This design was run with modified .lib files in place of the original ASAP7 PDK's. Gate delays, capacitances and power were changed (see the excerpt below), so these are not the results of the original ASAP7. The PDK's .lef, .gds and wire RC files are unchanged.

File: src/rtl/uart_pkg.sv
// Shared UART types and line-level constants for the TX (and later RX) path.
package uart_pkg;

   // Transmit frame sequencer states
   typedef enum logic [2:0] {
      IDLE,
      ARM,
      START,
      DATA,
      PARITY,
      STOP
   } tx_state_t;

   // Idle line is mark (high); a start bit is space (low)
   localparam logic LINE_IDLE  = 1'b1;
   localparam logic LINE_START = 1'b0;

endpackage

File: src/rtl/tick_edge_sync.sv
// Brings an asynchronous level (baud square wave) into the clk domain and
// produces a one-clk pulse per rising edge. Shared with the RX side.
module tick_edge_sync (
   input  logic clk,
   input  logic rst_n,
   input  logic async_in,
   output logic rise_pulse
);

   logic s1;
   logic s2;
   logic s3;

   // Two synchronizer flops followed by a history flop for edge detection
   always_ff @(posedge clk or negedge rst_n) begin
      if (!rst_n) begin
         s1 <= 1'b0;
         s2 <= 1'b0;
         s3 <= 1'b0;
      end else begin
         s1 <= async_in;
         s2 <= s1;
         s3 <= s2;
      end
   end

   assign rise_pulse = s2 & ~s3;

endmodule

File: src/rtl/uart_tx_serializer.sv
// UART transmit serializer: accepts one word per valid/ready handshake and
// shifts it out LSB first as start + data + optional parity + stop bits,
// with every bit boundary aligned to a rising edge of baud_tick.
module uart_tx_serializer
   import uart_pkg::*;
#(
   parameter int unsigned DATA_BITS  = 8,
   parameter int unsigned PARITY_EN  = 0,
   parameter int unsigned PARITY_ODD = 0,
   parameter int unsigned STOP_BITS  = 1
) (
   input  logic                 clk,
   input  logic                 rst_n,
   input  logic                 baud_tick,
   input  logic [DATA_BITS-1:0] tx_data,
   input  logic                 tx_valid,
   output logic                 tx_ready,
   output logic                 txd,
   output logic                 busy
);

   localparam int unsigned   CW         = $clog2(DATA_BITS);
   localparam logic [CW-1:0] LAST_BIT   = CW'(DATA_BITS - 1);
   localparam logic          LAST_STOP  = 1'(STOP_BITS - 1);
   localparam logic          ODD        = 1'(PARITY_ODD);
   localparam bit            HAS_PARITY = (PARITY_EN != 0);

   tx_state_t            state;
   logic [DATA_BITS-1:0] sr;
   logic [CW-1:0]        bitcnt;
   logic                 stopcnt;
   logic                 parity_bit;
   logic                 bedge;

   tick_edge_sync u_tick_sync (
      .clk        (clk),
      .rst_n      (rst_n),
      .async_in   (baud_tick),
      .rise_pulse (bedge)
   );

   assign tx_ready = (state == IDLE);
   assign busy     = (state != IDLE);

   // Frame sequencer: handshake in IDLE, every other transition waits for a baud edge
   always_ff @(posedge clk or negedge rst_n) begin
      if (!rst_n) begin
         state      <= IDLE;
         txd        <= LINE_IDLE;
         sr         <= '0;
         bitcnt     <= '0;
         stopcnt    <= 1'b0;
         parity_bit <= 1'b0;
      end else begin
         case (state)
            IDLE: begin
               txd <= LINE_IDLE;
               if (tx_valid) begin
                  // Parity of the incoming word equals parity of the latched word
                  sr         <= tx_data;
                  parity_bit <= (^tx_data) ^ ODD;
                  state      <= ARM;
               end
            end
            ARM: begin
               if (bedge) begin
                  txd   <= LINE_START;
                  state <= START;
               end
            end
            START: begin
               if (bedge) begin
                  txd    <= sr[0];
                  sr     <= sr >> 1;
                  bitcnt <= '0;
                  state  <= DATA;
               end
            end
            DATA: begin
               if (bedge) begin
                  if (bitcnt == LAST_BIT) begin
                     stopcnt <= 1'b0;
                     if (HAS_PARITY) begin
                        txd   <= parity_bit;
                        state <= PARITY;
                     end else begin
                        txd   <= LINE_IDLE;
                        state <= STOP;
                     end
                  end else begin
                     bitcnt <= bitcnt + 1'b1;
                     txd    <= sr[0];
                     sr     <= sr >> 1;
                  end
               end
            end
            PARITY: begin
               if (bedge) begin
                  txd   <= LINE_IDLE;
                  state <= STOP;
               end
            end
            STOP: begin
               if (bedge) begin
                  if (stopcnt == LAST_STOP) begin
                     state <= IDLE;
                  end else begin
                     stopcnt <= stopcnt + 1'b1;
                  end
               end
            end
            default: begin
               txd   <= LINE_IDLE;
               state <= IDLE;
            end
         endcase
      end
   end

endmodule
File: config.mk
export PLATFORM = asap7
export DESIGN_NAME = uart_tx_serializer
export DESIGN_NICKNAME = d
export VERILOG_FILES = /design/src/rtl/uart_pkg.sv /design/src/rtl/tick_edge_sync.sv /design/src/rtl/uart_tx_serializer.sv
export SDC_FILE = /design/constraint.sdc
export NUM_CORES = 1
export LEC_CHECK = 0
export ABC_AREA = 1
export BUFFER_PORTS_ARGS = -buffer_cell BUFx2_ASAP7_75t_R
export CORE_MARGIN = 1.5
export CORE_UTILIZATION = 40
export CORNER = TC
export CTS_CLUSTER_DIAMETER = 20
export DETAILED_ROUTE_END_ITERATION = 7
export GPL_TIMING_DRIVEN = 0
export SLEW_MARGIN = 20
export SYNTH_ARGS = -nofsm -noshare
export SYNTH_HDL_FRONTEND = slang
export SYNTH_SLANG_ARGS = --single-unit
export TC_NLDM_LIB_FILES = /design/modified/asap7sc7p5t_AO_RVT_TT_nldm_211120.lib /design/modified/asap7sc7p5t_INVBUF_RVT_TT_nldm_220122.lib /design/modified/asap7sc7p5t_OA_RVT_TT_nldm_211120.lib /design/modified/asap7sc7p5t_SIMPLE_RVT_TT_nldm_211120.lib /design/modified/asap7sc7p5t_SEQ_RVT_TT_nldm_220123.lib
File: constraint.sdc
# times in ps, capacitances in fF
create_clock -name clk -period 450 [get_ports clk]
set_clock_uncertainty 20 [all_clocks]
set_input_delay 90 -clock clk [delete_from_list [all_inputs] [get_ports clk]]
set_output_delay 90 -clock clk [all_outputs]
set_load 1 [all_outputs]
File: asap7_excerpts/config.mk
# Some lines of asap7/config.mk
# The design's config.mk overrides what is set with ?=.
export DONT_USE_CELLS          = *x1p*_ASAP7* *xp*_ASAP7*
export DONT_USE_CELLS          += SDF* ICG*
export IO_PLACER_H             ?= M4
export IO_PLACER_V             ?= M5
export MIN_ROUTING_LAYER       ?= M2
export MIN_CLK_ROUTING_LAYER   ?= M4
export MAX_ROUTING_LAYER       ?= M7
File: asap7_excerpts/tech.lef
# Some lines of asap7/lef/asap7_tech_1x_201209.lef
LAYER M1
  TYPE ROUTING ;
  DIRECTION VERTICAL ;
  PITCH 0.036 ;
  WIDTH 0.018 ;
END M1
LAYER M2
  TYPE ROUTING ;
  DIRECTION HORIZONTAL ;
  WIDTH 0.018 ;
  PITCH 0.045 0.036 ;
END M2
LAYER M3
  TYPE ROUTING ;
  DIRECTION VERTICAL ;
  PITCH 0.036 ;
  WIDTH 0.018 ;
END M3
LAYER M4
  TYPE ROUTING ;
  DIRECTION HORIZONTAL ;
  PITCH 0.048 ;
  WIDTH 0.024 ;
END M4
LAYER M5
  TYPE ROUTING ;
  DIRECTION VERTICAL ;
  PITCH 0.048 ;
  WIDTH 0.024 ;
END M5
LAYER M6
  TYPE ROUTING ;
  DIRECTION HORIZONTAL ;
  PITCH 0.064 ;
  WIDTH 0.032 ;
END M6
LAYER M7
  TYPE ROUTING ;
  DIRECTION VERTICAL ;
  PITCH 0.064 ;
  WIDTH 0.032 ;
  TYPE ROUTING ;
  DIRECTION VERTICAL ;
END M7
# Some lines of asap7/lef/asap7sc7p5t_28_R_1x_220121a.lef
SITE asap7sc7p5t
  CLASS CORE ;
  SIZE 0.054 BY 0.270 ;
END asap7sc7p5t
File: asap7_excerpts/setRC.tcl
# Some lines of asap7/setRC.tcl
# kohm/um and fF/um, for estimates until the routed wires are extracted.
set_layer_rc -layer M2 -resistance 4.62311E-02 -capacitance 1.84542E-01
set_layer_rc -layer M3 -resistance 3.63251E-02 -capacitance 1.53955E-01
set_layer_rc -layer M4 -resistance 2.03083E-02 -capacitance 1.89434E-01
set_layer_rc -layer M5 -resistance 1.93005E-02 -capacitance 1.71593E-01
set_layer_rc -layer M6 -resistance 1.18619E-02 -capacitance 1.76146E-01
set_layer_rc -layer M7 -resistance 1.25311E-02 -capacitance 1.47030E-01
set_wire_rc -signal -resistance 3.23151E-02 -capacitance 1.73323E-01
set_wire_rc -clock -resistance 5.13971E-02 -capacitance 1.44549E-01
File: asap7_excerpts/modified/cells.lib
/* Modified .lib (not the original ASAP7 values) */
/* An excerpt, not the whole library; the values are the modified ones that the flow read. Cells:
   for some kinds of gate, the type with the most instances after synthesis of run 1. Some cells of
   the worst setup path after layout of run 1 are included. Some of that path's arcs have their
   delay table, with only the index points near the path's slews and loads. The other tables are
   samples, cut to their first index points. Units and nominal conditions, the same in each file,
   are given once. Other cells, attributes and tables are omitted. */
/* /design/modified/asap7sc7p5t_AO_RVT_TT_nldm_211120.lib (modified) */
library (asap7sc7p5t_AO_RVT_TT_nldm_211120) {
  delay_model : table_lookup;
  capacitive_load_unit (1,ff);
  leakage_power_unit : "1pW";
  time_unit : "1ps";
  voltage_unit : "1V";
  nom_voltage : 0.7;
  lu_table_template (delay_template_7x7_x1) {
    variable_1 : input_net_transition;
    variable_2 : total_output_net_capacitance;
  }
  power_lut_template (power_template_7x7_x1) {
    variable_1 : input_transition_time;
    variable_2 : total_output_net_capacitance;
  }
  cell (AOI21x1_ASAP7_75t_R) {
    area : 0.11664;
    leakage_power () {
      value : 149.812;
    }
    pin (Y) {
      direction : output;
      function : "(!A1 * !B) + (!A2 * !B)";
      max_capacitance : 23.04;
      timing () {
        related_pin : "A1";
        timing_sense : negative_unate;
        timing_type : combinational;
        cell_rise (delay_template_7x7_x1) {
          index_1 ("5, 10");
          index_2 ("0.36, 0.72");
          values ( \
            "4.85215, 5.75957", \
            "5.59279, 6.49159" \
          );
        }
      }
      internal_power () {
        related_pin : "B";
        when : "(!A1 * !A2)";
        rise_power (power_template_7x7_x1) {
          index_1 ("5, 10, 20");
          index_2 ("0.36, 0.72");
          values ( \
            "0.180096, 0.182899", \
            "0.176018, 0.179503", \
            "0.175832, 0.175788" \
          );
        }
      }
    }
    pin (A1) {
      direction : input;
      capacitance : 1.21265;
    }
    pin (A2) {
      direction : input;
      capacitance : 1.04999;
    }
    pin (B) {
      direction : input;
      capacitance : 1.23646;
    }
  }
}
/* /design/modified/asap7sc7p5t_INVBUF_RVT_TT_nldm_220122.lib (modified) */
library (asap7sc7p5t_INVBUF_RVT_TT_nldm_211120) {
  lu_table_template (delay_template_7x7_x1) {
    variable_1 : input_net_transition;
    variable_2 : total_output_net_capacitance;
  }
  cell (BUFx12f_ASAP7_75t_R) {
    area : 0.26244;
    leakage_power () {
      value : 1481.57;
    }
    pin (Y) {
      direction : output;
      function : "A";
      max_capacitance : 368.64;
    }
    pin (A) {
      direction : input;
      capacitance : 2.46002;
    }
  }
  cell (BUFx2_ASAP7_75t_R) {
    area : 0.0729;
    pin (Y) {
      direction : output;
      function : "A";
      max_capacitance : 92.16;
      timing () {
        related_pin : "A";
        timing_sense : positive_unate;
        timing_type : combinational;
        cell_rise (delay_template_7x7_x1) {
          index_1 ("5, 10, 20");
          index_2 ("1.44, 2.88");
          values ( \
            "11.3118, 13.5265", \
            "12.4992, 14.6674", \
            "14.6571, 16.8399" \
          );
        }
      }
    }
    pin (A) {
      direction : input;
      capacitance : 0.560993;
    }
  }
  cell (INVx1_ASAP7_75t_R) {
    area : 0.04374;
    leakage_power () {
      value : 52.182;
    }
    pin (Y) {
      direction : output;
      function : "!A";
      max_capacitance : 46.08;
      timing () {
        related_pin : "A";
        timing_sense : negative_unate;
        timing_type : combinational;
        cell_rise (delay_template_7x7_x1) {
          index_1 ("10, 20");
          index_2 ("0.72, 1.44");
          values ( \
            "9.30832, 12.429", \
            "12.4047, 16.3374" \
          );
        }
      }
    }
    pin (A) {
      direction : input;
      capacitance : 0.632327;
    }
  }
  cell (INVx6_ASAP7_75t_R) {
    area : 0.11664;
    pin (Y) {
      direction : output;
      function : "!A";
      max_capacitance : 368.64;
      timing () {
        related_pin : "A";
        timing_sense : negative_unate;
        timing_type : combinational;
        cell_rise (delay_template_7x7_x1) {
          index_1 ("40, 80");
          index_2 ("5.76, 11.52");
          values ( \
            "18.2352, 24.8684", \
            "24.58, 33.6871" \
          );
        }
      }
    }
    pin (A) {
      direction : input;
      capacitance : 3.55209;
    }
  }
}
/* /design/modified/asap7sc7p5t_OA_RVT_TT_nldm_211120.lib (modified) */
library (asap7sc7p5t_OA_RVT_TT_nldm_211120) {
  lu_table_template (delay_template_7x7_x1) {
    variable_1 : input_net_transition;
    variable_2 : total_output_net_capacitance;
  }
  cell (OAI21x1_ASAP7_75t_R) {
    area : 0.11664;
    leakage_power () {
      value : 259.157;
    }
    pin (Y) {
      direction : output;
      function : "(!A1 * !A2) + (!B)";
      max_capacitance : 46.08;
      timing () {
        related_pin : "A1";
        timing_sense : negative_unate;
        timing_type : combinational;
        cell_rise (delay_template_7x7_x1) {
          index_1 ("5, 10");
          index_2 ("0.72, 1.44");
          values ( \
            "8.78186, 11.2042", \
            "10.0713, 12.518" \
          );
        }
      }
    }
    pin (A1) {
      direction : input;
      capacitance : 1.25701;
    }
    pin (A2) {
      direction : input;
      capacitance : 1.07632;
    }
    pin (B) {
      direction : input;
      capacitance : 1.41328;
    }
  }
}
/* /design/modified/asap7sc7p5t_SIMPLE_RVT_TT_nldm_211120.lib (modified) */
library (asap7sc7p5t_SIMPLE_RVT_TT_nldm_211120) {
  lu_table_template (delay_template_7x7_x1) {
    variable_1 : input_net_transition;
    variable_2 : total_output_net_capacitance;
  }
  power_lut_template (power_template_7x7_x1) {
    variable_1 : input_transition_time;
    variable_2 : total_output_net_capacitance;
  }
  cell (AND2x2_ASAP7_75t_R) {
    area : 0.08748;
    leakage_power () {
      value : 257.632;
    }
    pin (Y) {
      direction : output;
      function : "(A * B)";
      max_capacitance : 92.16;
      timing () {
        related_pin : "A";
        timing_sense : positive_unate;
        timing_type : combinational;
        cell_rise (delay_template_7x7_x1) {
          index_1 ("5, 10");
          index_2 ("1.44, 2.88");
          values ( \
            "14.7162, 17.4298", \
            "15.6335, 18.339" \
          );
        }
      }
    }
    pin (A) {
      direction : input;
      capacitance : 0.45916;
    }
    pin (B) {
      direction : input;
      capacitance : 0.500006;
    }
  }
  cell (NAND2x1_ASAP7_75t_R) {
    area : 0.08748;
    leakage_power () {
      value : 104.008;
    }
    pin (Y) {
      direction : output;
      function : "(!A) + (!B)";
      max_capacitance : 46.08;
      timing () {
        related_pin : "A";
        timing_sense : negative_unate;
        timing_type : combinational;
        cell_rise (delay_template_7x7_x1) {
          index_1 ("5, 10");
          index_2 ("0.72, 1.44, 2.88");
          values ( \
            "7.26397, 9.33891, 13.386", \
            "8.46475, 10.6078, 14.6413" \
          );
        }
      }
    }
    pin (A) {
      direction : input;
      capacitance : 1.11891;
    }
    pin (B) {
      direction : input;
      capacitance : 1.11907;
    }
  }
  cell (NOR2x1_ASAP7_75t_R) {
    area : 0.08748;
    leakage_power () {
      value : 89.4485;
    }
    pin (Y) {
      direction : output;
      function : "(!A * !B)";
      max_capacitance : 46.08;
      timing () {
        related_pin : "A";
        timing_sense : negative_unate;
        timing_type : combinational;
        cell_fall (delay_template_7x7_x1) {
          index_1 ("20, 40");
          index_2 ("0.72, 1.44, 2.88");
          values ( \
            "8.46982, 10.1846, 13.2043", \
            "11.2277, 13.6337, 17.4003" \
          );
        }
      }
      internal_power () {
        related_pin : "B";
        rise_power (power_template_7x7_x1) {
          index_1 ("5, 10, 20");
          index_2 ("0.72, 1.44, 2.88");
          values ( \
            "0.212115, 0.216272, 0.21926", \
            "0.205391, 0.211787, 0.213561", \
            "0.200773, 0.204182, 0.207968" \
          );
        }
      }
    }
    pin (A) {
      direction : input;
      capacitance : 0.991346;
    }
    pin (B) {
      direction : input;
      capacitance : 1.00701;
    }
  }
  cell (TIEHIx1_ASAP7_75t_R) {
    area : 0.04374;
    leakage_power () {
      value : 0.885601;
    }
    pin (H) {
      direction : output;
      function : "1";
    }
  }
}
/* /design/modified/asap7sc7p5t_SEQ_RVT_TT_nldm_220123.lib (modified) */
library (asap7sc7p5t_SEQ_RVT_TT_nldm_220123) {
  lu_table_template (delay_template_7x7) {
    variable_1 : input_net_transition;
    variable_2 : total_output_net_capacitance;
  }
  power_lut_template (passive_power_template_7x1) {
    variable_1 : input_transition_time;
  }
  cell (DFFASRHQNx1_ASAP7_75t_R) {
    area : 0.37908;
    leakage_power () {
      value : 403.977;
    }
    pin (QN) {
      direction : output;
      function : "IQN";
      max_capacitance : 46.08;
      timing () {
        related_pin : "CLK";
        timing_sense : non_unate;
        timing_type : rising_edge;
        cell_fall (delay_template_7x7) {
          index_1 ("20, 40, 80");
          index_2 ("5.76, 11.52, 23.04");
          values ( \
            "51.4426, 64.4154, 87.6798", \
            "54.8456, 67.8276, 91.074", \
            "59.7803, 72.7644, 96.0168" \
          );
        }
      }
    }
    pin (CLK) {
      direction : input;
      capacitance : 0.652688;
      internal_power () {
        when : "(!D * !RESETN * !SETN * !QN)";
        rise_power (passive_power_template_7x1) {
          index_1 ("5, 10");
          values ( \
            "0.325757, 0.322212" \
          );
        }
      }
    }
    pin (D) {
      direction : input;
      capacitance : 0.791967;
    }
    pin (RESETN) {
      direction : input;
      capacitance : 1.0431;
    }
    pin (SETN) {
      direction : input;
      capacitance : 1.52202;
    }
    ff (IQN,IQNN) {
      clear : "!SETN";
      clocked_on : "CLK";
      next_state : "!D";
      preset : "!RESETN";
    }
  }
}
(results with the modified .lib)
Use of the excerpt's cells after synthesis of run 1:

Instances and area
* AOI21x1: number 27, area 3.149 sq um
* DFFASRHQNx1: number 18, area 6.823 sq um
* INVx1: number 17, area 0.744 sq um
* NOR2x1: number 14, area 1.225 sq um
* NAND2x1: number 5, area 0.437 sq um
* AND2x2: number 4, area 0.350 sq um
* BUFx12f: number 1, area 0.262 sq um
* INVx6: number 1, area 0.117 sq um
* OAI21x1: number 1, area 0.117 sq um
* BUFx2: number 1, area 0.073 sq um
* TIEHIx1: number 1, area 0.044 sq um
* other types (12): number 32, area 3.893 sq um
* all cells: number 122, area 17.234 sq um

Slew, load and delay along the final worst setup path of run 1:

Extracted parasitics: loads include the wires, and delays are computed at the effective capacitance, not at the whole load.

* kind: register to output
* launch clock arrival: 30.7 ps

Arcs
* DFFASRHQNx1: pins CLK to QN, transitions rise to fall, input wire delay 0.0 ps, input transition 24.9 ps, load capacitance 7.57 fF, arc delay 55.9 ps
* INVx6: pins A to Y, transitions fall to rise, input wire delay 0.8 ps, input transition 42.9 ps, load capacitance 8.39 fF, arc delay 21.5 ps
* NOR2x1: pins A to Y, transitions rise to fall, input wire delay 0.3 ps, input transition 26.2 ps, load capacitance 1.28 fF, arc delay 10.8 ps
* INVx1: pins A to Y, transitions fall to rise, input wire delay 0.0 ps, input transition 10.9 ps, load capacitance 0.57 fF, arc delay 8.9 ps
* BUFx2: pins A to Y, transitions rise to rise, input wire delay 0.0 ps, input transition 9.2 ps, load capacitance 1.17 fF, arc delay 11.9 ps

* data arrival time: 141.1 ps
* data required time: 340.0 ps
* slack: 198.9 ps

(results with the modified .lib)
==> run_summary.xml, run 1 <==
<?xml version="1.0" encoding="UTF-8"?>
<metrics>
  <group name="setup_path">
    <metric name="worst_setup_path_end_kind" unit="">primary output</metric>
    <metric name="critical_path_start_type" unit="">flip-flop</metric>
    <metric name="worst-endpoint-arrival" unit="ps">141</metric>
    <metric name="worstRegToRegCells" unit="">6</metric>
    <metric name="critical_path_class" unit="">reg -&gt; out</metric>
    <metric name="worst-endpoint-required" unit="ps">340</metric>
    <metric name="worstPathMaxFanout" unit="">6</metric>
  </group>
  <group name="place">
    <metric name="buffer_ports.inserted" unit="">14</metric>
    <metric name="postPlaceCellArea" unit="um^2">20.3</metric>
    <metric name="routabilityCongestion" unit="">0.488</metric>
    <metric name="dp_hpwl" unit="um">218</metric>
  </group>
  <group name="yosys">
    <metric name="yosysWarningCount" unit="">1</metric>
    <metric name="synth_seq_area_share" unit="%">39.6</metric>
    <metric name="post-synth-top-area-cell" unit="">DFFASRHQNx1</metric>
    <metric name="ys_top_cells_by_area" unit="">DFFASRHQNx1, AOI21x1, NOR2x1, AO21x1, NOR3x1</metric>
    <metric name="syn_inst" unit="">122</metric>
    <metric name="synth_top_area_share" unit="%">39.6</metric>
    <metric name="yosys_register_bits" unit="">18</metric>
    <metric name="yosys.cell_types.count" unit="">23</metric>
    <metric name="ys.flop_type" unit="">DFFASRHQNx1</metric>
    <metric name="synth.avg_cell_area" unit="um^2">0.141</metric>
    <metric name="post_synth_instance_area" unit="um^2">17.2</metric>
    <metric name="async_set_reset_flop_share_out_of_synthesis" unit="%">100</metric>
  </group>
  <group name="finish">
    <metric name="nets_final" unit="">170</metric>
    <metric name="register_area" unit="um^2">6.82</metric>
    <metric name="layout-drive-gt1-share" unit="%">22.4</metric>
    <metric name="design_area" unit="um^2">20.6</metric>
    <metric name="antenna_diode_instance_count" unit="">0</metric>
    <metric name="post-route-util" unit="%">50.7</metric>
    <metric name="flow.area_growth_from_synthesis" unit="%">19.3</metric>
    <metric name="fillers" unit="">226</metric>
    <metric name="multi_input_comb_area" unit="um^2">8.68</metric>
  </group>
  <group name="pwr">
    <metric name="power.ir.vdd_worst" unit="uV">4380</metric>
    <metric name="p_leak" unit="nW">16.5</metric>
    <metric name="clock_power_share" unit="%">7.1</metric>
    <metric name="powerDensity" unit="mW/mm^2">16300</metric>
    <metric name="total_switching_power" unit="uW">167</metric>
    <metric name="pwr-share-comb" unit="%">60.3</metric>
    <metric name="netSwitchingFraction" unit="%">49.7</metric>
    <metric name="internal-power" unit="uW">168</metric>
    <metric name="pwr-share-seq" unit="%">32.6</metric>
  </group>
  <group name="sta">
    <metric name="post-route-period-util" unit="%">55.8</metric>
    <metric name="fin_setup_tns" unit="ps">0</metric>
    <metric name="final-max-slew-violation-count" unit="">0</metric>
    <metric name="relSlewSlack" unit="%">76.7</metric>
    <metric name="layout_min_cycle_time" unit="ps">251</metric>
    <metric name="setup-violations-final" unit="">0</metric>
    <metric name="timing.fmax" unit="MHz">3980</metric>
    <metric name="hold_vio_cnt_final" unit="">0</metric>
    <metric name="rsz_0062_raised_after_global_routing" unit="">no</metric>
    <metric name="worst-slew-pin-transition" unit="ps">74.6</metric>
  </group>
  <group name="run">
    <metric name="drv.max_cap_violation_count" unit="">0</metric>
  </group>
  <group name="floorplan">
    <metric name="die_area" unit="um^2">91.5</metric>
    <metric name="coreArea" unit="um^2">40.6</metric>
    <metric name="floorplan.initialDensity" unit="%">42.5</metric>
    <metric name="die_h" unit="um">9.56</metric>
    <metric name="width_of_the_die" unit="um">9.56</metric>
    <metric name="fp-row-count" unit="">23</metric>
    <metric name="io_pins" unit="">15</metric>
  </group>
  <group name="routing">
    <metric name="mean_number_of_vias_per_cell" unit="">5.44</metric>
    <metric name="routed_length_per_instance" unit="um">1.36</metric>
    <metric name="drt_first_iter_violations" unit="">5</metric>
    <metric name="dr_total_vias" unit="">1098</metric>
    <metric name="routed_wl" unit="um">275</metric>
    <metric name="initial_drt_pass_iterations" unit="">2</metric>
    <metric name="remaining_drc_errors" unit="">0</metric>
    <metric name="ant_nets" unit="">0</metric>
  </group>
  <group name="clocking">
    <metric name="hold_bufs_inserted_after_cts" unit="">0</metric>
    <metric name="clk-insertion-delay-late" unit="ps">31</metric>
    <metric name="cts_made_buffers" unit="">3</metric>
    <metric name="cts_resized" unit="">0</metric>
    <metric name="clkSinkCount" unit="">18</metric>
    <metric name="tritoncts" unit="">built</metric>
    <metric name="cts_max_path_buffers" unit="">2</metric>
    <metric name="cts_root_buf" unit="">BUFx2</metric>
    <metric name="postCtsSetupRepairBufs" unit="">0</metric>
    <metric name="worst_setup_hold_path_clk_slew" unit="ps">25</metric>
    <metric name="h-tree-depth" unit="">1</metric>
  </group>
  <group name="worst_hold_path">
    <metric name="hold_path_class" unit="">reg -&gt; reg</metric>
    <metric name="min_path_cells" unit="">1</metric>
  </group>
  <group name="global_route">
    <metric name="groute.layer.m4.usage" unit="%">1.60</metric>
    <metric name="wire_length_of_the_first_global_routing_pass" unit="um">460</metric>
    <metric name="global_route.overflow_total" unit="">0</metric>
    <metric name="first_global_vias" unit="">1046</metric>
    <metric name="m2_usage" unit="%">9.09</metric>
    <metric name="grt_max_degree" unit="">19</metric>
    <metric name="use_m3" unit="%">7.22</metric>
    <metric name="busiest_layer" unit="">M2</metric>
    <metric name="grt_usage" unit="%">3.99</metric>
  </group>
  <group name="status">
    <metric name="run_status" unit="">finished, final reports clean</metric>
  </group>
</metrics>
==> layout make-up <==
| cell class | count | share of cell area, % |
|---|---|---|
| multi-input combinational | 78 | 42.2 |
| sequential | 18 | 33.2 |
| tap | 46 | 6.52 |
| inverter | 21 | 5.32 |
| timing repair buffer | 14 | 4.96 |
| tie | 18 | 3.83 |
| buffer | 4 | 2.91 |
| clock buffer | 3 | 1.06 |
==> cells in the final DEF, fill, tap and decap left out, drive strengths merged <==
cell type	netlist	final
OAI21	1	1
TIEHI	1	18
AND2	6	6
AOI211	2	2
DFFASRHQN	18	18
NOR2	17	17
BUF	4	21
AOI21	27	27
NAND2	6	6
INV	21	21
AO21	12	12
NOR3	5	5
NAND3	2	2
==> layer usage <==
layer | vias to the layer above | wire length [um] | part of all wire [%]
M1 | 441 | - | -
M2 | 600 | 114 | 41
M3 | 46 | 129 | 47
M4 | 11 | 21 | 7.6
M5 | 0 | 9 | 3.3
M6 | 0 | 0 | 0
M7 | - | 0 | 0
==> through the flow <==
stage	setup slack, ps	power (mW)	hold WS, ps	instances
after CTS	197	0.338	10.2	202
final	199	0.335	9.81	202
after detailed placement	234	0.315	12.9	199
after global placement	234	0.313	12.4	199
after global routing	192	0.349	11.0	202
after floorplan	246	0.293	11.1	139
==> sequential cells by signal (all words and copies together), names as in the netlist <==
signal	count
txd	1
u_tick_sync.s3	1
state	3
sr	8
bitcnt	3
u_tick_sync.s1	1
u_tick_sync.s2	1
==> power groups by stage <==
stage	Clock (mW)	Sequential, mW	Combinational [mW]
floorplan	0	0.110	0.183
global placement	0	0.111	0.202
CTS	0.0243	0.110	0.204
detailed placement	0	0.112	0.204
global route	0.0258	0.111	0.213
finish	0.0238	0.109	0.202
==> cells in the mapped netlist, types with 2 or more instances <==
cell / n
AND2x2: 4
AND2x4: 2
AO21x1: 12
AOI211x1: 2
AOI21x1: 27
DFFASRHQNx1: 18
INVx1: 17
NAND2x1: 5
NAND3x1: 2
NOR2x1: 14
NOR2x2: 3
NOR3x1: 5
==> critical path, cell delays in order, from the launching register on <==
cell,delay (ps)
DFFASRHQNx1,56
INVx6,22
NOR2x1,11
INVx1,9
BUFx2,12
==> final timing paths <==
check | start | end | slack [ps]
max in group asynchronous | rst_n | txd | 330
min in group asynchronous | rst_n | sr[2] | 51
worst max register to register | state[2] | sr[6] | 257
worst min register to register | u_tick_sync.s1 | u_tick_sync.s2 | 10
worst min-delay path | u_tick_sync.s1 | u_tick_sync.s2 | 10
worst max-delay path | state[2] | busy | 199
==> cells by family (layout without fill, tap and decap cells) <==
kind of cell | after synthesis | in the layout | synth area share, %
simple gates | 36 | 36 | 23.3
compound gates | 42 | 42 | 27.1
other cells | 1 | 18 | 0.254
flops | 18 | 18 | 39.6
buf+inv | 25 | 42 | 9.81
Note: power is estimated with default switching activity, not from simulation.
==> run 2, diff against run 1 <==
Settings changed: ABC_AREA 1 to 0.
Clock period 450 ps to 240 ps, I/O delays scaled along.
(results with the modified .lib)
==> run_summary.xml, run 2 <==
<?xml version="1.0" encoding="UTF-8"?>
<metrics>
  <group name="status">
    <metric name="run_status" unit="">finished, final reports clean</metric>
  </group>
  <group name="pwr">
    <metric name="power.ir.vdd_worst" unit="uV">5120</metric>
    <metric name="pwr-share-seq" unit="%">36.3</metric>
    <metric name="netSwitchingFraction" unit="%">38.4</metric>
    <metric name="clock_power_share" unit="%">14.3</metric>
    <metric name="p_leak" unit="nW">21.4</metric>
    <metric name="pwr-share-comb" unit="%">49.4</metric>
    <metric name="total_switching_power" unit="uW">164</metric>
    <metric name="powerDensity" unit="mW/mm^2">22300</metric>
    <metric name="internal-power" unit="uW">263</metric>
    <metric name="fin_total_pwr" unit="uW">427</metric>
  </group>
  <group name="sta">
    <metric name="layout_min_cycle_time" unit="ps">221</metric>
    <metric name="rsz_0062_raised_after_global_routing" unit="">no</metric>
    <metric name="fin_setup_tns" unit="ps">0</metric>
    <metric name="timing.fmax" unit="MHz">4520</metric>
    <metric name="final-max-slew-violation-count" unit="">0</metric>
    <metric name="finalHoldWorstSlack" unit="ps">5.48</metric>
    <metric name="relSlewSlack" unit="%">77.4</metric>
    <metric name="setup_ws" unit="ps">18.6</metric>
    <metric name="setup-violations-final" unit="">0</metric>
    <metric name="hold_vio_cnt_final" unit="">0</metric>
    <metric name="worst-slew-pin-transition" unit="ps">72.4</metric>
    <metric name="post-route-period-util" unit="%">92.2</metric>
  </group>
  <group name="setup_path">
    <metric name="worst-endpoint-arrival" unit="ps">153</metric>
    <metric name="worst_setup_path_end_kind" unit="">primary output</metric>
    <metric name="critical_path_start_type" unit="">flip-flop</metric>
    <metric name="crit_path_top_delay_cell" unit="">DFFASRHQNx1</metric>
    <metric name="cell_chain_of_the_critical_path" unit="">BUFx2, AND3x1, BUFx2, INVx1, BUFx2</metric>
    <metric name="critical-path-max-stage-delay" unit="ps">41</metric>
    <metric name="path_common_cell" unit="">BUFx2</metric>
    <metric name="critical_path_class" unit="">reg -&gt; out</metric>
    <metric name="worst-endpoint-required" unit="ps">172</metric>
    <metric name="worstPathMaxFanout" unit="">10</metric>
  </group>
  <group name="clocking">
    <metric name="tritoncts" unit="">built</metric>
    <metric name="worst_setup_hold_path_clk_slew" unit="ps">27</metric>
    <metric name="clk-insertion-delay-late" unit="ps">32</metric>
    <metric name="h-tree-depth" unit="">1</metric>
    <metric name="postCtsSetupRepairBufs" unit="">0</metric>
    <metric name="clkSinkCount" unit="">18</metric>
    <metric name="cts_max_path_buffers" unit="">2</metric>
    <metric name="cts_root_buf" unit="">BUFx2</metric>
    <metric name="cts_made_buffers" unit="">3</metric>
  </group>
  <group name="floorplan">
    <metric name="fp-row-count" unit="">22</metric>
    <metric name="die_h" unit="um">9.24</metric>
    <metric name="io_pins" unit="">15</metric>
    <metric name="floorplan.initialDensity" unit="%">42.2</metric>
    <metric name="coreArea" unit="um^2">36.9</metric>
    <metric name="die_area" unit="um^2">85.4</metric>
    <metric name="width_of_the_die" unit="um">9.24</metric>
  </group>
  <group name="place">
    <metric name="dp_hpwl" unit="um">209</metric>
    <metric name="buffer_ports.inserted" unit="">14</metric>
    <metric name="numPlacedInstances" unit="">185</metric>
    <metric name="routabilityCongestion" unit="">0.474</metric>
    <metric name="postPlaceCellArea" unit="um^2">18.6</metric>
    <metric name="placement.setup.worst_slack" unit="ps">31.3</metric>
  </group>
  <group name="yosys">
    <metric name="yosys.cell_types.count" unit="">31</metric>
    <metric name="ys.flop_type" unit="">DFFASRHQNx1</metric>
    <metric name="yosys.cell_count.top_type" unit="">DFFASRHQNx1</metric>
    <metric name="yosysWarningCount" unit="">1</metric>
    <metric name="synth_top_area_share" unit="%">43.8</metric>
    <metric name="post_synth_instance_area" unit="um^2">15.6</metric>
    <metric name="top_cells_by_instance_count_after_synthesis" unit="">DFFASRHQNx1, INVx1, AO21x1</metric>
    <metric name="post-synth-top-area-cell" unit="">DFFASRHQNx1</metric>
    <metric name="yosys_register_bits" unit="">18</metric>
    <metric name="syn_inst" unit="">110</metric>
    <metric name="async_set_reset_flop_share_out_of_synthesis" unit="%">100</metric>
    <metric name="synth.avg_cell_area" unit="um^2">0.142</metric>
    <metric name="synth_seq_area_share" unit="%">43.8</metric>
    <metric name="ys_top_cells_by_area" unit="">DFFASRHQNx1, OA211x2, AO21x1, AND3x1, AO21x2</metric>
  </group>
  <group name="routing">
    <metric name="wl_m4" unit="um">23</metric>
    <metric name="ant_nets" unit="">0</metric>
    <metric name="routed_wl" unit="um">290</metric>
    <metric name="dr_total_vias" unit="">1134</metric>
    <metric name="highest_signal_layer" unit="">M5</metric>
    <metric name="mean_number_of_vias_per_cell" unit="">5.97</metric>
    <metric name="remaining_drc_errors" unit="">0</metric>
    <metric name="routed_length_per_instance" unit="um">1.53</metric>
    <metric name="initial_drt_pass_iterations" unit="">2</metric>
    <metric name="m3WireLength" unit="um">134</metric>
    <metric name="drt_first_iter_violations" unit="">41</metric>
    <metric name="m2Wirelength" unit="um">123</metric>
  </group>
  <group name="global_route">
    <metric name="grt_usage" unit="%">4.32</metric>
    <metric name="wire_length_of_the_first_global_routing_pass" unit="um">486</metric>
    <metric name="grt_max_degree" unit="">19</metric>
    <metric name="global_route.overflow_total" unit="">0</metric>
    <metric name="first_global_vias" unit="">1107</metric>
  </group>
  <group name="finish">
    <metric name="fillers" unit="">211</metric>
    <metric name="design_area" unit="um^2">19.1</metric>
    <metric name="largest_register_ff_count" unit="">8</metric>
    <metric name="most_frequent_cells_in_the_layout" unit="">BUFx2, DFFASRHQNx1, TIEHIx1, INVx1, AO21x1</metric>
    <metric name="reg_top3" unit="">sr: 8 flops, bitcnt: 3 flops, state: 3 flops</metric>
    <metric name="post-route-util" unit="%">51.8</metric>
    <metric name="flow.area_growth_from_synthesis" unit="%">22.8</metric>
    <metric name="final_common_cell" unit="">BUFx2</metric>
    <metric name="nets_final" unit="">159</metric>
    <metric name="layout.cells.non_filler" unit="">190</metric>
    <metric name="antenna_diode_instance_count" unit="">0</metric>
    <metric name="layout-drive-gt1-share" unit="%">34.9</metric>
    <metric name="top_register" unit="">sr</metric>
  </group>
  <group name="worst_hold_path">
    <metric name="hold_path_class" unit="">in -&gt; reg</metric>
  </group>
  <group name="run">
    <metric name="drv.max_cap_violation_count" unit="">0</metric>
  </group>
</metrics>
run 2: area by class of cell:
type	instances	area, um^2	area share, %
Inverter	18	0.933	4.88
Multi-Input combinational cell	65	6.84	35.8
Tie cell	18	0.787	4.12
Buffer	8	0.933	4.88
Timing Repair Buffer	15	1.09	5.72
Tap cell	44	1.28	6.71
Sequential cell	18	6.82	35.7
Clock buffer	4	0.423	2.21
run 2: worst max-delay path, delay by kind of cell (launching register included):
kind / cells / cell delay [ps]
buffers and inverters: 4 / 58
and+or+nand+nor: 1 / 21
DFF: 1 / 41
run 2: metal layers:
metal	vias up	global-route usage [%]
M5	0	1.66
M3	50	8.10
M4	10	1.75
M1	435	-
M6	0	0
M7	-	0
M2	639	9.59
run 2: kinds of logic (layout without fill, tap and decap cells):
| kind of cell | Yosys count | in the layout | synth area share, % |
|---|---|---|---|
| AND/OR/NAND/NOR | 26 | 26 | 15.5 |
| other | 1 | 18 | 0.281 |
| buffers and inverters | 26 | 45 | 12.0 |
| AO/OA/AOI/OAI | 38 | 38 | 27.3 |
| flip-flops | 18 | 18 | 43.8 |
| XOR/XNOR | 1 | 1 | 1.03 |
run 2: what timing repair did:
action | 4_1_cts | 5_1_grt
hold buffers | 1 | 0
endpoints found under the hold margin | 1 | 0
resized for setup | 0 | 0
endpoints found under the setup margin | 0 | 0
run 2: worst paths after layout:
kind	cells after the start	from	slack (ps)	endpoint
min in group asynchronous	1	rst_n	8	bitcnt[2]
max in group asynchronous	1	rst_n	164	txd
max	5	state[1]	19	busy
min reg2reg	1	u_tick_sync.s1	11	u_tick_sync.s2
max reg2reg	5	state[2]	32	bitcnt[1]
min	2	baud_tick	5	u_tick_sync.s1
run 2: power by group through the flow:
stage	clock network [mW]	registers (mW)	logic (mW)
after floorplan	0	0.156	0.183
after global placement	0	0.158	0.207
after detailed placement	0	0.158	0.210
after CTS	0.0625	0.155	0.211
after global routing	0.0646	0.157	0.220
final	0.0611	0.155	0.211
==> run 3, diff against run 2 <==
Settings changed: SETUP_SLACK_MARGIN set to 50.0.
(results with the modified .lib)
==> run_summary.xml, run 3 (synthesized netlist as in run 2, its figures left out) <==
<?xml version="1.0" encoding="UTF-8"?>
<metrics>
  <group name="status">
    <metric name="run_status" unit="">finished, final reports clean</metric>
  </group>
  <group name="setup_path">
    <metric name="cpLargestDelayFamily" unit="">buffers and inverters</metric>
    <metric name="cell_chain_of_the_critical_path" unit="">BUFx12, AND3x1, BUFx3, INVx2, BUFx3</metric>
    <metric name="critical_path_class" unit="">reg -&gt; out</metric>
    <metric name="worst-endpoint-required" unit="ps">172</metric>
    <metric name="worst_setup_path_end_kind" unit="">primary output</metric>
    <metric name="critical-path-max-stage-delay" unit="ps">38</metric>
    <metric name="path_common_cell" unit="">BUFx3</metric>
    <metric name="crit_path_top_delay_cell" unit="">DFFASRHQNx1</metric>
    <metric name="worstPathMaxFanout" unit="">4</metric>
    <metric name="worstPathBufferInverterCount" unit="">4</metric>
    <metric name="critical_path_start_type" unit="">flip-flop</metric>
    <metric name="worst-endpoint-arrival" unit="ps">137</metric>
  </group>
  <group name="sta">
    <metric name="final-max-slew-violation-count" unit="">0</metric>
    <metric name="timing.fmax" unit="MHz">4890</metric>
    <metric name="fin_setup_tns" unit="ps">0</metric>
    <metric name="worst-slew-pin-transition" unit="ps">72.1</metric>
    <metric name="relSlewSlack" unit="%">77.5</metric>
    <metric name="setup-violations-final" unit="">0</metric>
    <metric name="layout_min_cycle_time" unit="ps">205</metric>
    <metric name="rsz_0062_raised_after_global_routing" unit="">yes</metric>
    <metric name="post-route-period-util" unit="%">85.3</metric>
    <metric name="setup_ws" unit="ps">35.3</metric>
    <metric name="hold_vio_cnt_final" unit="">0</metric>
  </group>
  <group name="routing">
    <metric name="dr_total_vias" unit="">1205</metric>
    <metric name="remaining_drc_errors" unit="">0</metric>
    <metric name="drt_first_iter_violations" unit="">37</metric>
    <metric name="routed_wl" unit="um">304</metric>
    <metric name="initial_drt_pass_iterations" unit="">2</metric>
    <metric name="routed_length_per_instance" unit="um">1.49</metric>
    <metric name="ant_nets" unit="">0</metric>
    <metric name="mean_number_of_vias_per_cell" unit="">5.91</metric>
  </group>
  <group name="worst_hold_path">
    <metric name="hold_path_class" unit="">in -&gt; reg</metric>
  </group>
  <group name="floorplan">
    <metric name="fp-row-count" unit="">22</metric>
    <metric name="die_h" unit="um">9.24</metric>
    <metric name="floorplan.initialDensity" unit="%">42.2</metric>
    <metric name="io_pins" unit="">15</metric>
    <metric name="width_of_the_die" unit="um">9.24</metric>
    <metric name="die_area" unit="um^2">85.4</metric>
    <metric name="coreArea" unit="um^2">36.9</metric>
  </group>
  <group name="finish">
    <metric name="largest_register_ff_count" unit="">8</metric>
    <metric name="multi_input_comb_area" unit="um^2">7.12</metric>
    <metric name="final_common_cell" unit="">BUFx2</metric>
    <metric name="layout-drive-gt1-share" unit="%">41.9</metric>
    <metric name="antenna_diode_instance_count" unit="">0</metric>
    <metric name="register_area" unit="um^2">6.82</metric>
    <metric name="fillers" unit="">199</metric>
    <metric name="flow.area_growth_from_synthesis" unit="%">32.8</metric>
    <metric name="design_area" unit="um^2">20.7</metric>
    <metric name="most_frequent_cells_in_the_layout" unit="">BUFx2, DFFASRHQNx1, TIEHIx1, INVx1, BUFx3</metric>
    <metric name="top_register" unit="">sr</metric>
    <metric name="reg_top3" unit="">sr: 8 flops, bitcnt: 3 flops, state: 3 flops</metric>
    <metric name="nets_final" unit="">173</metric>
    <metric name="layout.cells.non_filler" unit="">204</metric>
  </group>
  <group name="pwr">
    <metric name="powerDensity" unit="mW/mm^2">22000</metric>
    <metric name="pwr-share-comb" unit="%">53.0</metric>
    <metric name="clock_power_share" unit="%">13.4</metric>
    <metric name="netSwitchingFraction" unit="%">37.7</metric>
    <metric name="internal-power" unit="uW">283</metric>
    <metric name="p_leak" unit="nW">26.4</metric>
    <metric name="pwr-share-seq" unit="%">33.6</metric>
    <metric name="total_switching_power" unit="uW">171</metric>
    <metric name="power.ir.vdd_worst" unit="uV">5120</metric>
  </group>
  <group name="place">
    <metric name="postPlaceCellArea" unit="um^2">18.6</metric>
    <metric name="dp_hpwl" unit="um">207</metric>
    <metric name="routabilityCongestion" unit="">0.475</metric>
    <metric name="placement.setup.worst_slack" unit="ps">36.1</metric>
    <metric name="buffer_ports.inserted" unit="">14</metric>
    <metric name="numPlacedInstances" unit="">185</metric>
  </group>
  <group name="global_route">
    <metric name="grt_usage" unit="%">4.40</metric>
    <metric name="busiest_layer" unit="">M2</metric>
    <metric name="groute.layer.m4.usage" unit="%">1.89</metric>
    <metric name="use_m3" unit="%">7.99</metric>
    <metric name="grt_max_degree" unit="">19</metric>
    <metric name="m2_usage" unit="%">9.87</metric>
    <metric name="wire_length_of_the_first_global_routing_pass" unit="um">485</metric>
    <metric name="global_route.overflow_total" unit="">0</metric>
    <metric name="first_global_vias" unit="">1097</metric>
  </group>
  <group name="run">
    <metric name="drv.max_cap_violation_count" unit="">0</metric>
  </group>
  <group name="clocking">
    <metric name="clk-insertion-delay-late" unit="ps">33</metric>
    <metric name="h-tree-depth" unit="">1</metric>
    <metric name="cts_made_buffers" unit="">3</metric>
    <metric name="tritoncts" unit="">built</metric>
    <metric name="clkSinkCount" unit="">18</metric>
    <metric name="worst_setup_hold_path_clk_slew" unit="ps">28</metric>
    <metric name="cts_root_buf" unit="">BUFx2</metric>
    <metric name="cts_max_path_buffers" unit="">2</metric>
  </group>
</metrics>
## run 3: cell count changes in the layout (fill, tap and decap cells not counted)
cell	delta
BUFx3	+14
BUFx2	-3
BUFx6f	+2
BUFx12	+1
BUFx12f	-1
INVx1	-1
INVx2	+1
NAND2x1	-1
NAND2x2	+1
OA31x2	+1
## run 3: path summary, 6_finish.rpt
kind | from | end | slack, ps | depth (start not counted)
max reg2reg | state[2] | sr[6] | 43 | 6
min in group asynchronous | rst_n | bitcnt[0] | 7 | 1
min reg2reg | u_tick_sync.s1 | u_tick_sync.s2 | 11 | 1
max | state[2] | busy | 35 | 5
min | baud_tick | u_tick_sync.s1 | 5 | 2
max in group asynchronous | rst_n | txd | 165 | 1
## run 3: stage by stage
step | utilization (%) | hold WS [ps] | power (mW)
3_5_place_dp | 50.4 | 12.1 | 0.367
6_report | 56.0 | 5.32 | 0.454
4_1_cts | 54.9 | 4.57 | 0.447
5_1_grt | 56.0 | 3.75 | 0.470
3_3_place_gp | 50.4 | 12.0 | 0.365
2_1_floorplan | - | 11.1 | 0.339
## run 3: repair_timing
| item | in CTS | in global routing |
|---|---|---|
| hold buffers | 1 | 0 |
| pin swaps | 3 | 3 |
| endpoints found under the hold margin | 1 | 0 |
| cloned | 1 | 1 |
| gates resized for setup | 7 | 3 |
| setup buffers | 11 | 1 |
| endpoints found under the setup margin | 11 | 12 |
## run 3: cell type report
class | instances | share of cell area [%]
Clock buffer | 4 | 2.05
Timing Repair Buffer | 28 | 11.1
Multi-Input combinational cell | 66 | 34.4
Sequential cell | 18 | 33.0
Buffer | 8 | 4.80
Tie cell | 18 | 3.81
Inverter | 18 | 4.58
Tap cell | 44 | 6.21
## run 3: power by group through the flow
stage	Sequential [mW]	Clock [mW]	Combinational, mW
after floorplan	0.156	0	0.183
after global placement	0.158	0	0.208
after detailed placement	0.158	0	0.209
after CTS	0.153	0.0624	0.232
after global routing	0.154	0.0653	0.250
final	0.153	0.0610	0.241
## run 3: metal layers
layer | part of all wire, % | up-vias | wire, um
M4 | 9.9 | 11 | 30
M1 | - | 466 | -
M5 | 3.3 | 0 | 10
M2 | 40 | 659 | 122
M7 | 0 | - | 0
M3 | 46 | 69 | 140
M6 | 0 | 0 | 0
## run 3: worst register-to-register path, stage delays in order (launching register included)
cell	delay, ps
DFFASRHQNx1	38
BUFx12	17
INVx8	8
OR5x1	49
BUFx3	17
OA211x2	30
AO21x2	15
